$ cat src/rtl/data_store_buffer.sv
`default_nettype none
// ============================================================================
// Module   : data_store_buffer
// Brief    : Posted store buffer between the core memory stage and data_mem.
//            Stores are queued in a DEPTH-entry FIFO and drained in the
//            background. Loads are ordered behind queued stores and issued
//            as one-cycle request pulses. core_stall is derived from the
//            data_mem clk_stall handshake.
// Options  : DATA_SB_LOAD_BYPASS_EN - a load may pass queued stores whose
//            word address differs from the load's word address.
// Revision : 1.0 - initial release
// ============================================================================
module data_store_buffer #(
  parameter int DEPTH = 4
) (
  input  logic        clk,
  input  logic        rst,
  input  logic [31:0] addr,
  input  logic [31:0] write_data,
  input  logic        memwrite,
  input  logic        memread,
  input  logic [3:0]  sign_mask,
  output logic [31:0] read_data,
  output logic        core_stall,
  output logic [31:0] mem_addr,
  output logic [31:0] mem_write_data,
  output logic [3:0]  mem_sign_mask,
  output logic        mem_memread,
  output logic        mem_memwrite,
  input  logic [31:0] mem_read_data,
  input  logic        mem_clk_stall
);

  localparam int PTR_W = $clog2(DEPTH);
  localparam int CNT_W = $clog2(DEPTH) + 1;

  typedef enum logic [1:0] {
    IDLE      = 2'd0,
    WAIT_HI   = 2'd1,
    WAIT_LO   = 2'd2,
    LOAD_DONE = 2'd3
  } state_t;

  state_t state, state_next;

  logic [31:0] fifo_addr [DEPTH];
  logic [31:0] fifo_data [DEPTH];
  logic [3:0]  fifo_mask [DEPTH];

  logic [PTR_W-1:0] wr_ptr, rd_ptr;
  logic [CNT_W-1:0] count;

  logic op_is_load;     // the transaction currently in flight is a load
  logic full, empty;
  logic push, pop;
  logic load_ok;
  logic issue_load, issue_store;
  logic mem_done;       // data_mem finished the in-flight transaction

  assign full     = (count == CNT_W'(DEPTH));
  assign empty    = (count == '0);
  assign mem_done = (state == WAIT_LO) && !mem_clk_stall;

  // A load wins over a simultaneous store request; a full FIFO blocks the store.
  assign push = memwrite && !memread && !full;
  assign pop  = mem_done && !op_is_load;

  // Core waits on any load until LOAD_DONE, and on a store that finds the FIFO full.
  assign core_stall = (memread && (state != LOAD_DONE)) ||
                      (memwrite && !memread && full);

`ifdef DATA_SB_LOAD_BYPASS_EN
  logic [DEPTH-1:0] hit;

  for (genvar i = 0; i < DEPTH; i++) begin : g_cmp
    logic [PTR_W-1:0] offs;
    // Distance from the head tells whether slot i holds a live entry.
    assign offs   = PTR_W'(i) - rd_ptr;
    assign hit[i] = (CNT_W'(offs) < count) && (fifo_addr[i][31:2] == addr[31:2]);
  end : g_cmp

  assign load_ok = (hit == '0);
`else
  assign load_ok = empty;
`endif

  // FIFO storage; contents need no reset because count qualifies them.
  always_ff @(posedge clk) begin
    if (push) begin
      fifo_addr[wr_ptr] <= addr;
      fifo_data[wr_ptr] <= write_data;
      fifo_mask[wr_ptr] <= sign_mask;
    end
  end

  // FIFO pointers and occupancy.
  always_ff @(posedge clk) begin
    if (rst) begin
      wr_ptr <= '0;
      rd_ptr <= '0;
      count  <= '0;
    end else begin
      if (push) wr_ptr <= wr_ptr + PTR_W'(1);
      if (pop)  rd_ptr <= rd_ptr + PTR_W'(1);
      case ({push, pop})
        2'b10:   count <= count + CNT_W'(1);
        2'b01:   count <= count - CNT_W'(1);
        default: count <= count;
      endcase
    end
  end

  // FSM state register.
  always_ff @(posedge clk) begin
    if (rst) state <= IDLE;
    else     state <= state_next;
  end

  // FSM next state and issue decisions; IDLE never issues while data_mem is busy.
  always_comb begin
    state_next  = state;
    issue_load  = 1'b0;
    issue_store = 1'b0;
    case (state)
      IDLE: begin
        if (!mem_clk_stall) begin
          if (memread && load_ok) begin
            issue_load = 1'b1;
            state_next = WAIT_HI;
          end else if (!empty) begin
            issue_store = 1'b1;
            state_next  = WAIT_HI;
          end
        end
      end
      WAIT_HI:   if (mem_clk_stall) state_next = WAIT_LO;
      WAIT_LO:   if (!mem_clk_stall) state_next = op_is_load ? LOAD_DONE : IDLE;
      LOAD_DONE: state_next = IDLE;
      default:   state_next = IDLE;
    endcase
  end

  // Registered data_mem request; pulses last exactly one cycle after issue.
  always_ff @(posedge clk) begin
    if (rst) begin
      mem_addr       <= '0;
      mem_write_data <= '0;
      mem_sign_mask  <= '0;
      mem_memread    <= 1'b0;
      mem_memwrite   <= 1'b0;
      op_is_load     <= 1'b0;
    end else begin
      mem_memread  <= issue_load;
      mem_memwrite <= issue_store;
      if (issue_load) begin
        mem_addr      <= addr;
        mem_sign_mask <= sign_mask;
        op_is_load    <= 1'b1;
      end else if (issue_store) begin
        mem_addr       <= fifo_addr[rd_ptr];
        mem_write_data <= fifo_data[rd_ptr];
        mem_sign_mask  <= fifo_mask[rd_ptr];
        op_is_load     <= 1'b0;
      end
    end
  end

  // Capture load data when data_mem releases clk_stall.
  always_ff @(posedge clk) begin
    if (rst)                         read_data <= '0;
    else if (mem_done && op_is_load) read_data <= mem_read_data;
  end

endmodule
`default_nettype wire
$ cat config.mk
export PLATFORM = ihp-sg13g2
export DESIGN_NAME = data_store_buffer
export DESIGN_NICKNAME = d
export VERILOG_FILES = /design/src/rtl/data_store_buffer.sv
export SDC_FILE = /design/constraint.sdc
export NUM_CORES = 1
export LEC_CHECK = 0
export ABC_AREA = 0
export BUFFER_PORTS_ARGS = -buffer_cell sg13g2_buf_1
export CORE_UTILIZATION = 35
export DETAILED_ROUTE_END_ITERATION = 8
export PLACE_DENSITY = 0.61
export SLEW_MARGIN = 10
export SYNTH_ARGS = -nofsm -noshare
export SYNTH_HDL_FRONTEND = slang
export SYNTH_SLANG_ARGS = --single-unit
$ cat constraint.sdc
create_clock -name clk -period 1.7 [get_ports clk]
set_input_delay 0.085 -clock clk [delete_from_list [all_inputs] [get_ports clk]]
set_output_delay 0.085 -clock clk [all_outputs]
set_load 0.02 [all_outputs]
==> impl_metrics.env, run 1 <==
export IMPL_wl_um=58800
export IMPL_multi_input_area_sq_mm=0.0110
export IMPL_report_final_hold_viol_count=0
export IMPL_numCtsBuffers=58
export IMPL_cts_buffer_depth=3
export IMPL_gp_congestion=0.496
export IMPL_clk_latency_ns=0.29
export IMPL_busiest_layer="Metal2"
export IMPL_drv_fanout=0
export IMPL_worstPathMaxFanout=8
export IMPL_hold_class="in2reg"
export IMPL_grt_antenna_before_repair=0
export IMPL_die_w_um=337
export IMPL_wl_metal4_um=104
export IMPL_seqCellArea_sq_mm=0.0189
export IMPL_yosysSeqAreaShare_pct=59.3
export IMPL_cts_root_buf="buf_16"
export IMPL_netSwitchingFraction_pct=16.4
export IMPL_num_rows=79
export IMPL_clk_pin_slew_ns=0.02
export IMPL_switchingPower_mw=4.15
export IMPL_worst_slack_ns=0.223
export IMPL_grt_usage_pct=6.81
export IMPL_arrival_ns=1.65
export IMPL_pwr_share_comb_pct=8.5
export IMPL_required_ns=1.87
export IMPL_max_slew_margin_pct=83.0
export IMPL_fin_area_sq_mm=0.0396
export IMPL_final_util_pct=44.0
export IMPL_postCtsSetupRepairBufs=0
export IMPL_cts_sinks=386
export IMPL_dominantRegCellSynth="dfrbpq_1"
export IMPL_drc=0
export IMPL_core_area_sq_mm=0.0900
export IMPL_drive_gt1_share_pct=7.38
export IMPL_intPower_mw=21.2
export IMPL_finalClockSkew_ns=0.0106
export IMPL_area_growth_pct=24.2
export IMPL_grt_pass1_vias=12200
export IMPL_grt_remaining_overflow=0
export IMPL_vias_per_cell=5.38
export IMPL_n_antenna_cell=0
export IMPL_setup_viol=0
export IMPL_pre_cts_ws_ns=0.149
export IMPL_post_route_period_util_pct=86.9
export IMPL_whs_path_depth=2
export IMPL_drt_iter0_markers=298
export IMPL_clkPwrFrac_pct=33.2
export IMPL_dr_total_vias=10700
export IMPL_cts_repair_resized=0
export IMPL_peakVddDrop_mv=8.06
export IMPL_grt_max_degree=9
export IMPL_min_to="fifo_data[1][27]"
export IMPL_use_metal2_pct=15.7
export IMPL_ios=208
export IMPL_post_route_min_period_ns=1.48
export IMPL_status="completed"
export IMPL_pwr_share_seq_pct=58.3
export IMPL_drv_slew=0
export IMPL_power_density_mw_per_mm2=639
export IMPL_netlist_instances=1228
export IMPL_rr_worst_depth=7
export IMPL_tritoncts="built"
export IMPL_first_pass_iters=4
export IMPL_p_leak_nw=3430
export IMPL_wl_metal2_um=30500
export IMPL_critPathKind="reg2reg"
export IMPL_ant_nets=0
export IMPL_yosysUniqueCellTypes=32
export IMPL_cts_htree_levels=3
export IMPL_die_area_sq_mm=0.113
export IMPL_max_cap_violations=0
export IMPL_worstHoldStart="write_data[27]"
export IMPL_cts_hold_buf=54
export IMPL_postPlaceCellArea_sq_mm=0.0357
export IMPL_place_hpwl_um=44400
export IMPL_taps=0
export IMPL_rsz0062_at_grt="no"
export IMPL_synth_area_sq_mm=0.0319
export IMPL_yosys_warnings=1
export IMPL_cp_start_kind="register"
export IMPL_r2r_slack_ns=0.22
export IMPL_wire_per_inst_um=29.5
export IMPL_io_buffers=207
export IMPL_rr_endpoint="mem_write_data[4]"
export IMPL_setup_tns_ns=0
export IMPL_initial_core_util_pct=35.4
export IMPL_finalPower_mw=25.3
export IMPL_use_metal4_pct=0
export IMPL_crit_path_end_kind="register"
export IMPL_grtUsagemetal3_pct=11.8
export IMPL_fp_dieH_um=337
export IMPL_wl_metal3_um=28200
export IMPL_nets=2092
export IMPL_grt_first_pass_wirelength_um=90100
export IMPL_worst_slew_pin_transition_ns=0.427
export IMPL_syn_area_per_cell_sq_um=26.0
export IMPL_r2r_start="state[0]"
export IMPL_fillCellCount=5099
export IMPL_fmax_mhz=677
export IMPL_synth_seq_cells=386
## power by group through the flow
stage               combinational, mW  sequential, mW  clock, mW
floorplan                        1.61            14.7          0
global placement                 2.03            14.8          0
detailed placement               2.07            14.9          0
CTS                              2.16            14.8       8.54
global route                     2.36            14.9       8.88
finish                           2.14            14.8       8.42
## cell families after synthesis
group / Yosys count / synth area share [%]
muxes: 343 / 23.8
DFF: 386 / 59.3
other: 1 / 0.0228
xor gates and xnor gates: 4 / 0.182
AOI/OAI and AO/OA: 149 / 5.42
and+or+nand+nor: 208 / 5.06
buffers and inverters: 137 / 6.24
## critical path, stage by stage (launching register included)
cell      delay, ns
dfrbpq_1       0.23
nor3_2         0.20
nand2b_1       0.42
buf_8          0.18
buf_1          0.14
buf_1          0.10
nand2_1        0.04
a21oi_1        0.05
## metrics by stage
| step | instances | hold slack, ns |
|---|---|---|
| 4_1_cts | 1993 | 0.00113 |
| 6_report | 1993 | 0.0412 |
| 2_1_floorplan | 1613 | 0.191 |
| 3_3_place_gp | 1872 | 0.250 |
| 3_5_place_dp | 1873 | 0.257 |
| 5_1_grt | 1993 | 0.00657 |
## synthesized netlist by cell type (3+ instances only)
cell type | count | area share (%)
a21oi_1 | 75 | 2.1
buf_2 | 16 | 0.46
buf_4 | 21 | 0.96
nand3_1 | 6 | 0.17
a21oi_2 | 30 | 1.4
a221oi_1 | 38 | 1.7
nor2_1 | 10 | 0.23
mux2_1 | 275 | 16
nor2b_1 | 5 | 0.14
buf_16 | 9 | 1.3
buf_1 | 21 | 0.48
inv_1 | 37 | 0.63
buf_8 | 33 | 2.4
o21ai_1 | 3 | 0.085
nand2b_1 | 4 | 0.11
nor3_2 | 3 | 0.15
mux4_1 | 68 | 8.1
dfrbpq_1 | 386 | 59
nand2_1 | 167 | 3.8
## area by class of cell
cell class | instances | share of cell area [%]
sequential | 386 | 47.7
inverter | 37 | 0.508
clock buffer | 66 | 7.56
multi-input combinational | 704 | 27.7
timing repair buffer | 414 | 9.40
tie | 386 | 7.07
## metal layers
| metal | part of all wire, % | vias to the layer above |
|---|---|---|
| Metal2 | 52 | 4778 |
| Metal3 | 48 | 33 |
| Metal1 | - | 5915 |
| Metal4 | 0.18 | 0 |
| Metal5 | 0 | - |
## worst max-delay path by stage
stage / cells past startpoint / to / startpoint / slack, ns
finish: 7 / mem_write_data[4] / state[0] / 0.22
global route: 7 / mem_write_data[4] / state[0] / 0.01
CTS: 7 / mem_write_data[4] / state[0] / 0.14
detailed placement: 7 / mem_write_data[4] / state[0] / 0.15
global placement: 6 / fifo_addr[1][1] / count[0] / 0.28
floorplan: 7 / mem_addr[10] / state[1] / 0.63
## registers in the layout, indices dropped and copies added, names as in the netlist, named ones only
name            flops
count               3
fifo_addr         128
fifo_data         128
fifo_mask          16
mem_addr           32
mem_memread         1
mem_memwrite        1
mem_sign_mask       4
mem_write_data     32
op_is_load          1
rd_ptr              2
read_data          32
state               2
wr_ptr              2
## layout by cell type (no fill, tap or decap)
cell type      synthesis  layout
a21o_1                 1       1
a21oi_1               75      75
a21oi_2               30      30
a221oi_1              38      38
a22oi_1                2       2
and2_1                 1       1
and3_1                 2       2
buf_1                 21     315
buf_16                 9      66
buf_2                 16      31
buf_4                 21       6
buf_8                 33       8
dfrbpq_1             386     386
dlygate4sd3_1          0      54
inv_1                 37      37
mux2_1               275     275
mux4_1                68      68
nand2_1              167     167
nand2b_1               4       4
nand2b_2               1       1
nand3_1                6       6
nand3b_1               2       2
nor2_1                10      10
nor2_2                 2       2
nor2b_1                5       5
nor3_1                 1       1
nor3_2                 3       3
nor4_1                 2       2
o21ai_1                3       3
or2_1                  2       2
tiehi                  1     386
xnor2_1                2       2
xor2_1                 2       2
Note: power is estimated with default switching activity, not from simulation.
==> inputs of run 2 (changes only) <==
- SETUP_SLACK_MARGIN: unset -> 0.5
==> run 2 against run 1 <==
Against the previous run: maximum frequency grew 23%; die area unchanged; via count up 1.4%; combinational power grew 7%; final cell count is 2.1% higher; critical endpoint is now mem_addr[18]; largest power group unchanged; highest routed layer unchanged.
==> impl_metrics.env, run 2 (synthesis results as in run 1) <==
export IMPL_status="completed"
export IMPL_drv_fanout=0
export IMPL_stdcell_count=2034
export IMPL_drt_iter0_markers=372
export IMPL_busiest_layer="Metal2"
export IMPL_critPathKind="reg2reg"
export IMPL_taps=0
export IMPL_cpPeakStageDelay_ns=0.21
export IMPL_cp_common_cell="buf_1"
export IMPL_ant_nets=0
export IMPL_die_w_um=337
export IMPL_use_metal4_pct=0
export IMPL_cts_sinks=386
export IMPL_dr_total_vias=10900
export IMPL_wl_um=59900
export IMPL_io_buffers=207
export IMPL_num_rows=79
export IMPL_grtUsagemetal3_pct=11.8
export IMPL_initial_core_util_pct=35.4
export IMPL_max_slew_margin_pct=86.8
export IMPL_first_pass_iters=4
export IMPL_reg_top3="fifo_addr (128), fifo_data (128)"
export IMPL_numCtsBuffers=58
export IMPL_core_area_sq_mm=0.0900
export IMPL_wire_per_inst_um=29.4
export IMPL_power_density_mw_per_mm2=622
export IMPL_cts_htree_levels=3
export IMPL_arrival_ns=1.35
export IMPL_drv_slew=0
export IMPL_tritoncts="built"
export IMPL_fmax_mhz=831
export IMPL_vias_per_cell=5.35
export IMPL_required_ns=1.84
export IMPL_n_antenna_cell=0
export IMPL_hold_class="in2reg"
export IMPL_max_cap_violations=0
export IMPL_fp_dieH_um=337
export IMPL_setup_tns_ns=0
export IMPL_gp_congestion=0.496
export IMPL_post_route_period_util_pct=70.8
export IMPL_fillCellCount=5048
export IMPL_final_common_cell="tiehi"
export IMPL_cts_root_buf="buf_16"
export IMPL_postPlaceCellArea_sq_mm=0.0357
export IMPL_setup_viol=0
export IMPL_finalClockSkew_ns=0.0103
export IMPL_place_hpwl_um=44400
export IMPL_ios=208
export IMPL_die_area_sq_mm=0.113
export IMPL_crit_chain="nor3_2 -> and3_1 -> buf_8 -> buf_1 -> buf_1 -> a21oi_2 -> a221oi_1"
export IMPL_use_metal2_pct=16.0
export IMPL_cp_start_kind="register"
export IMPL_p_leak_nw=3370
export IMPL_grt_usage_pct=6.88
export IMPL_grt_remaining_overflow=0
export IMPL_clk_latency_ns=0.29
export IMPL_cts_buffer_depth=3
export IMPL_clk_pin_slew_ns=0.03
export IMPL_crit_path_end_kind="register"
export IMPL_area_growth_pct=28.3
export IMPL_grt_pass1_vias=12400
export IMPL_post_route_min_period_ns=1.20
export IMPL_slowest_stage="dfrbpq_2"
export IMPL_fin_area_sq_mm=0.0409
export IMPL_nets=2133
export IMPL_whs_ns=0.0419
export IMPL_peakVddDrop_mv=8.37
export IMPL_grt_antenna_before_repair=0
export IMPL_grt_first_pass_wirelength_um=91200
export IMPL_worstPathMaxFanout=6
export IMPL_final_cell_mix="386 x tiehi, 380 x dfrbpq_1, 285 x buf_1"
export IMPL_report_final_hold_viol_count=0
export IMPL_drc=0
export IMPL_dp_cells=1873
export IMPL_drive_gt1_share_pct=11.2
export IMPL_grt_max_degree=9
export IMPL_worst_slew_pin_transition_ns=0.331
export IMPL_rsz0062_at_grt="yes"
[run 2: changes by cell type in the layout (fill, tap and decap cells not counted), moves of 6 or more]
cell,delta
buf_1,-30
buf_2,+12
dfrbpq_2,+6
buf_8,+23
buf_16,+10
buf_4,+26
dfrbpq_1,-6
[run 2: what timing repair did]
| item | in CTS | in global routing |
|---|---|---|
| setup buffers | 21 | 20 |
| resized for setup | 82 | 88 |
| hold buffers | 54 | 0 |
| pin swaps | 10 | 26 |
| endpoints found under the hold margin | 105 | 0 |
| setup endpoints to repair | 348 | 282 |
[run 2: worst paths after layout]
kind	startpoint	to	slack [ns]	cells past startpoint
max reg2reg	count[0]	mem_addr[18]	0.50	7
min reg2reg	read_data[17]	read_data[17]	0.29	2
max	count[0]	mem_addr[18]	0.50	7
min	write_data[27]	fifo_data[1][27]	0.04	2
[run 2: per-stage QoR]
step / util (%) / total power [mW] / setup slack (ns)
global placement: 39.7 / 16.9 / 0.277
CTS: 44.6 / 25.5 / 0.501
finish: 45.4 / 25.5 / 0.496
floorplan: - / 16.3 / 0.626
global route: 45.4 / 26.3 / 0.438
detailed placement: 39.7 / 16.9 / 0.149
[run 2: routing by layer]
| layer | up-vias | share of wire [%] | routed length, um |
|---|---|---|---|
| Metal1 | 5995 | - | - |
| Metal2 | 4849 | 53 | 31500 |
| Metal3 | 30 | 47 | 28200 |
| Metal4 | 0 | 0.35 | 210 |
| Metal5 | - | 0 | 0 |
[run 2: layout make-up]
cell class                 instances  area [sq um]  area share (%)
clock buffer                      66          2990            7.32
inverter                          37           201           0.492
multi-input combinational        704         11000            26.9
sequential                       386         18900            46.3
tie                              386          2800            6.85
timing repair buffer             455          4990            12.2
[run 2: report_power, final]
part           internal, mW  switching (mW)
sequential             14.3           0.501
clock                  5.63            2.78
combinational          1.39           0.900
total                  21.3            4.18
[run 2: worst max-delay path: cells and delay by family (launching register included)]
| kind | cells | cell delay (ns) |
|---|---|---|
| compound gates | 2 | 0.19 |
| buf+inv | 3 | 0.32 |
| flops | 1 | 0.21 |
| simple gates | 2 | 0.33 |
==> inputs of run 3 (changes only) <==
- ABC_AREA: 0 -> 1
- PLACE_DENSITY: 0.61 -> 0.63
- clock period: 1.7 -> 1.1 ns (I/O delays scaled with it)
==> run 3 against run 2 <==
Against the previous run: largest power group unchanged; via count increased by 45%; critical path depth unchanged; largest cell class unchanged; the flow now finishes with violations (setup timing); utilization increased by 11 points; highest routed layer unchanged; clock skew decreased by 0.0026 ns.
==> impl_metrics.env, run 3 <==
export IMPL_pwr_share_comb_pct=14.3
export IMPL_dp_cells=2649
export IMPL_yosysMostFrequentCell="nand2_1"
export IMPL_whs_path_depth=3
export IMPL_first_pass_iters=5
export IMPL_final_cell_mix="389 x o21ai_1, 386 x tiehi, 325 x nand2_1"
export IMPL_tritoncts="built"
export IMPL_synth_top_area_share_pct=59.1
export IMPL_cpPeakStageDelay_ns=0.19
export IMPL_initial_core_util_pct=35.5
export IMPL_drc=0
export IMPL_required_ns=1.26
export IMPL_core_area_sq_mm=0.0902
export IMPL_gp_congestion=0.502
export IMPL_die_area_sq_mm=0.114
export IMPL_syn_area_per_cell_sq_um=16.7
export IMPL_peakVddDrop_mv=12.9
export IMPL_grt_max_degree=9
export IMPL_ant_nets=0
export IMPL_dominantRegCellSynth="dfrbpq_1"
export IMPL_clk_latency_ns=0.29
export IMPL_arrival_ns=1.27
export IMPL_hold_class="in2reg"
export IMPL_drv_fanout=0
export IMPL_worstPathMaxFanout=7
export IMPL_synth_xor_area_share_pct=0.0454
export IMPL_drv_slew=0
export IMPL_finalClockSkew_ns=0.00775
export IMPL_cts_root_buf="buf_16"
export IMPL_cts_buffer_depth=3
export IMPL_worst_slack_ns=-0.0112
export IMPL_wire_per_inst_um=25.6
export IMPL_finalPower_mw=42.1
export IMPL_synth_area_sq_mm=0.0320
export IMPL_numCtsBuffers=58
export IMPL_cts_htree_levels=3
export IMPL_taps=0
export IMPL_yosys_area_share_simple_pct=12.6
export IMPL_netlist_instances=1912
export IMPL_min_to="fifo_addr[1][2]"
export IMPL_max_slew_margin_pct=91.1
export IMPL_reg_top3="fifo_addr (128), fifo_data (128)"
export IMPL_fmax_mhz=900
export IMPL_clkPwrFrac_pct=31.0
export IMPL_place_hpwl_um=52100
export IMPL_io_buffers=207
export IMPL_cp_start_kind="register"
export IMPL_status="finished, violations left"
export IMPL_nets=3021
export IMPL_area_growth_pct=59.8
export IMPL_grt_first_pass_wirelength_um=109000
export IMPL_synth_comb_area_leader="compound AO/OA/AOI/OAI gates"
export IMPL_rr_endpoint="mem_addr[24]"
export IMPL_grt_antenna_before_repair=0
export IMPL_vias_per_cell=5.38
export IMPL_p_leak_nw=2990
export IMPL_synth_compound_area_share_pct=19.1
export IMPL_yosysUniqueCellTypes=25
export IMPL_final_common_cell="o21ai_1"
export IMPL_netSwitchingFraction_pct=19.0
export IMPL_clk_pin_slew_ns=0.03
export IMPL_fp_dieH_um=337
export IMPL_whs_ns=0.0334
export IMPL_worstHoldStart="addr[2]"
export IMPL_r2r_start="count[0]"
export IMPL_cp_top_family="simple AND/OR/NAND/NOR gates"
export IMPL_ios=208
export IMPL_grt_usage_pct=7.99
export IMPL_power_density_mw_per_mm2=823
export IMPL_num_rows=79
export IMPL_synth_seq_cells=386
export IMPL_critPathKind="reg2reg"
export IMPL_drt_iter0_markers=760
export IMPL_synth_top_area_cell="dfrbpq_1"
export IMPL_yosys_warnings=1
export IMPL_rsz0062_at_grt="yes"
export IMPL_die_w_um=337
export IMPL_final_util_pct=56.7
export IMPL_slowest_stage="dfrbpq_2"
export IMPL_cp_common_cell="nor2_2"
export IMPL_worst_path_buf_inv=2
export IMPL_cts_sinks=386
export IMPL_rr_worst_depth=7
export IMPL_r2r_slack_ns=-0.01
export IMPL_report_final_hold_viol_count=0
export IMPL_post_route_period_util_pct=101
export IMPL_post_route_min_period_ns=1.11
export IMPL_worst_slew_pin_transition_ns=0.222
export IMPL_setup_viol=2
export IMPL_grt_remaining_overflow=0
export IMPL_switchingPower_mw=7.98
export IMPL_stdcell_count=2922
export IMPL_yosysSeqAreaShare_pct=59.1
export IMPL_wl_um=74800
export IMPL_drive_gt1_share_pct=24.1
export IMPL_violations="setup timing"
export IMPL_pwr_share_seq_pct=54.6
export IMPL_intPower_mw=34.1
export IMPL_max_cap_violations=0
export IMPL_n_antenna_cell=0
export IMPL_yosys_top_cells_area="dfrbpq_1 59%, o21ai_1 11%, nand2_1 9.2%"
export IMPL_crit_chain="nor3_2 -> nor2_2 -> nor2_2 -> inv_4 -> buf_4 -> o21ai_1 -> a21oi_1"
export IMPL_grt_pass1_vias=15800
export IMPL_dr_total_vias=15700
export IMPL_synth_area_mux_share_pct=1.76
export IMPL_synth_commonest_cells="406 x nand2_1, 389 x o21ai_1, 386 x dfrbpq_1, 214 x a21oi_1, 154 x inv_1"
export IMPL_crit_path_end_kind="register"
==> run 3: final cells by class <==
type                       count  area [sq um]
clock buffer                  66          2990
fill                        4443         39100
inverter                     157           894
multi-input combinational   1224         11300
sequential                   386         19100
tie                          386          2800
timing repair buffer         703         14000
==> run 3: worst register-to-register path, stage delays in order (launching register included) <==
cell      delay (ns)
dfrbpq_2        0.19
nor3_2          0.15
nor2_2          0.08
nor2_2          0.15
inv_4           0.10
buf_4           0.12
o21ai_1         0.13
a21oi_1         0.06
==> run 3: power groups by stage <==
stage	sequential, mW	combinational [mW]	clock, mW
detailed placement	22.9	4.04	0
global placement	22.8	3.94	0
floorplan	22.9	2.62	0
finish	23.0	6.03	13.1
global route	23.1	6.58	13.7
CTS	22.8	4.99	13.2
==> run 3: cell families after synthesis <==
| logic type | Yosys count |
|---|---|
| AND/OR/NAND/NOR | 531 |
| AO/OA/AOI/OAI | 661 |
| multiplexers | 31 |
| flip-flops | 386 |
| XOR/XNOR | 1 |
| buffers and inverters | 301 |
| other | 1 |
==> run 3: timing repair <==
| action | in CTS | in global routing |
|---|---|---|
| hold endpoints to repair | 153 | 0 |
| setup endpoints to repair | 489 | 489 |
| hold buffers | 78 | 0 |
| resized for setup | 416 | 446 |
| setup buffers | 46 | 83 |
| pin swaps | 48 | 41 |
==> run 3: per-stage QoR <==
stage	worst slack (ns)	cell area (sq um)	setup TNS, ns
global route	-0.133	51100	-9.34
detailed placement	-0.143	38500	-2.87
CTS	0.00117	47700	0
floorplan	0.159	35800	0
global placement	-0.00403	38500	-0.00875
finish	-0.0112	51100	-0.0194
==> run 3: layer usage <==
| layer | GRT usage, % | up-vias | wire length [um] |
|---|---|---|---|
| Metal1 | - | 8319 | - |
| Metal2 | 20.0 | 7123 | 42600 |
| Metal3 | 12.4 | 280 | 30100 |
| Metal4 | 0.297 | 0 | 2070 |
| Metal5 | 0 | - | 0 |
==> run 3: worst max-delay path by stage <==
stage | depth (start not counted) | to | start
5_1_grt | 8 | mem_addr[16] | count[0]
4_1_cts | 7 | mem_addr[3] | count[0]
3_3_place_gp | 7 | read_data[8] | state[1]
3_5_place_dp | 8 | read_data[23] | state[0]
6_report | 7 | mem_addr[24] | count[0]
2_1_floorplan | 9 | fifo_addr[1][11] | count[1]
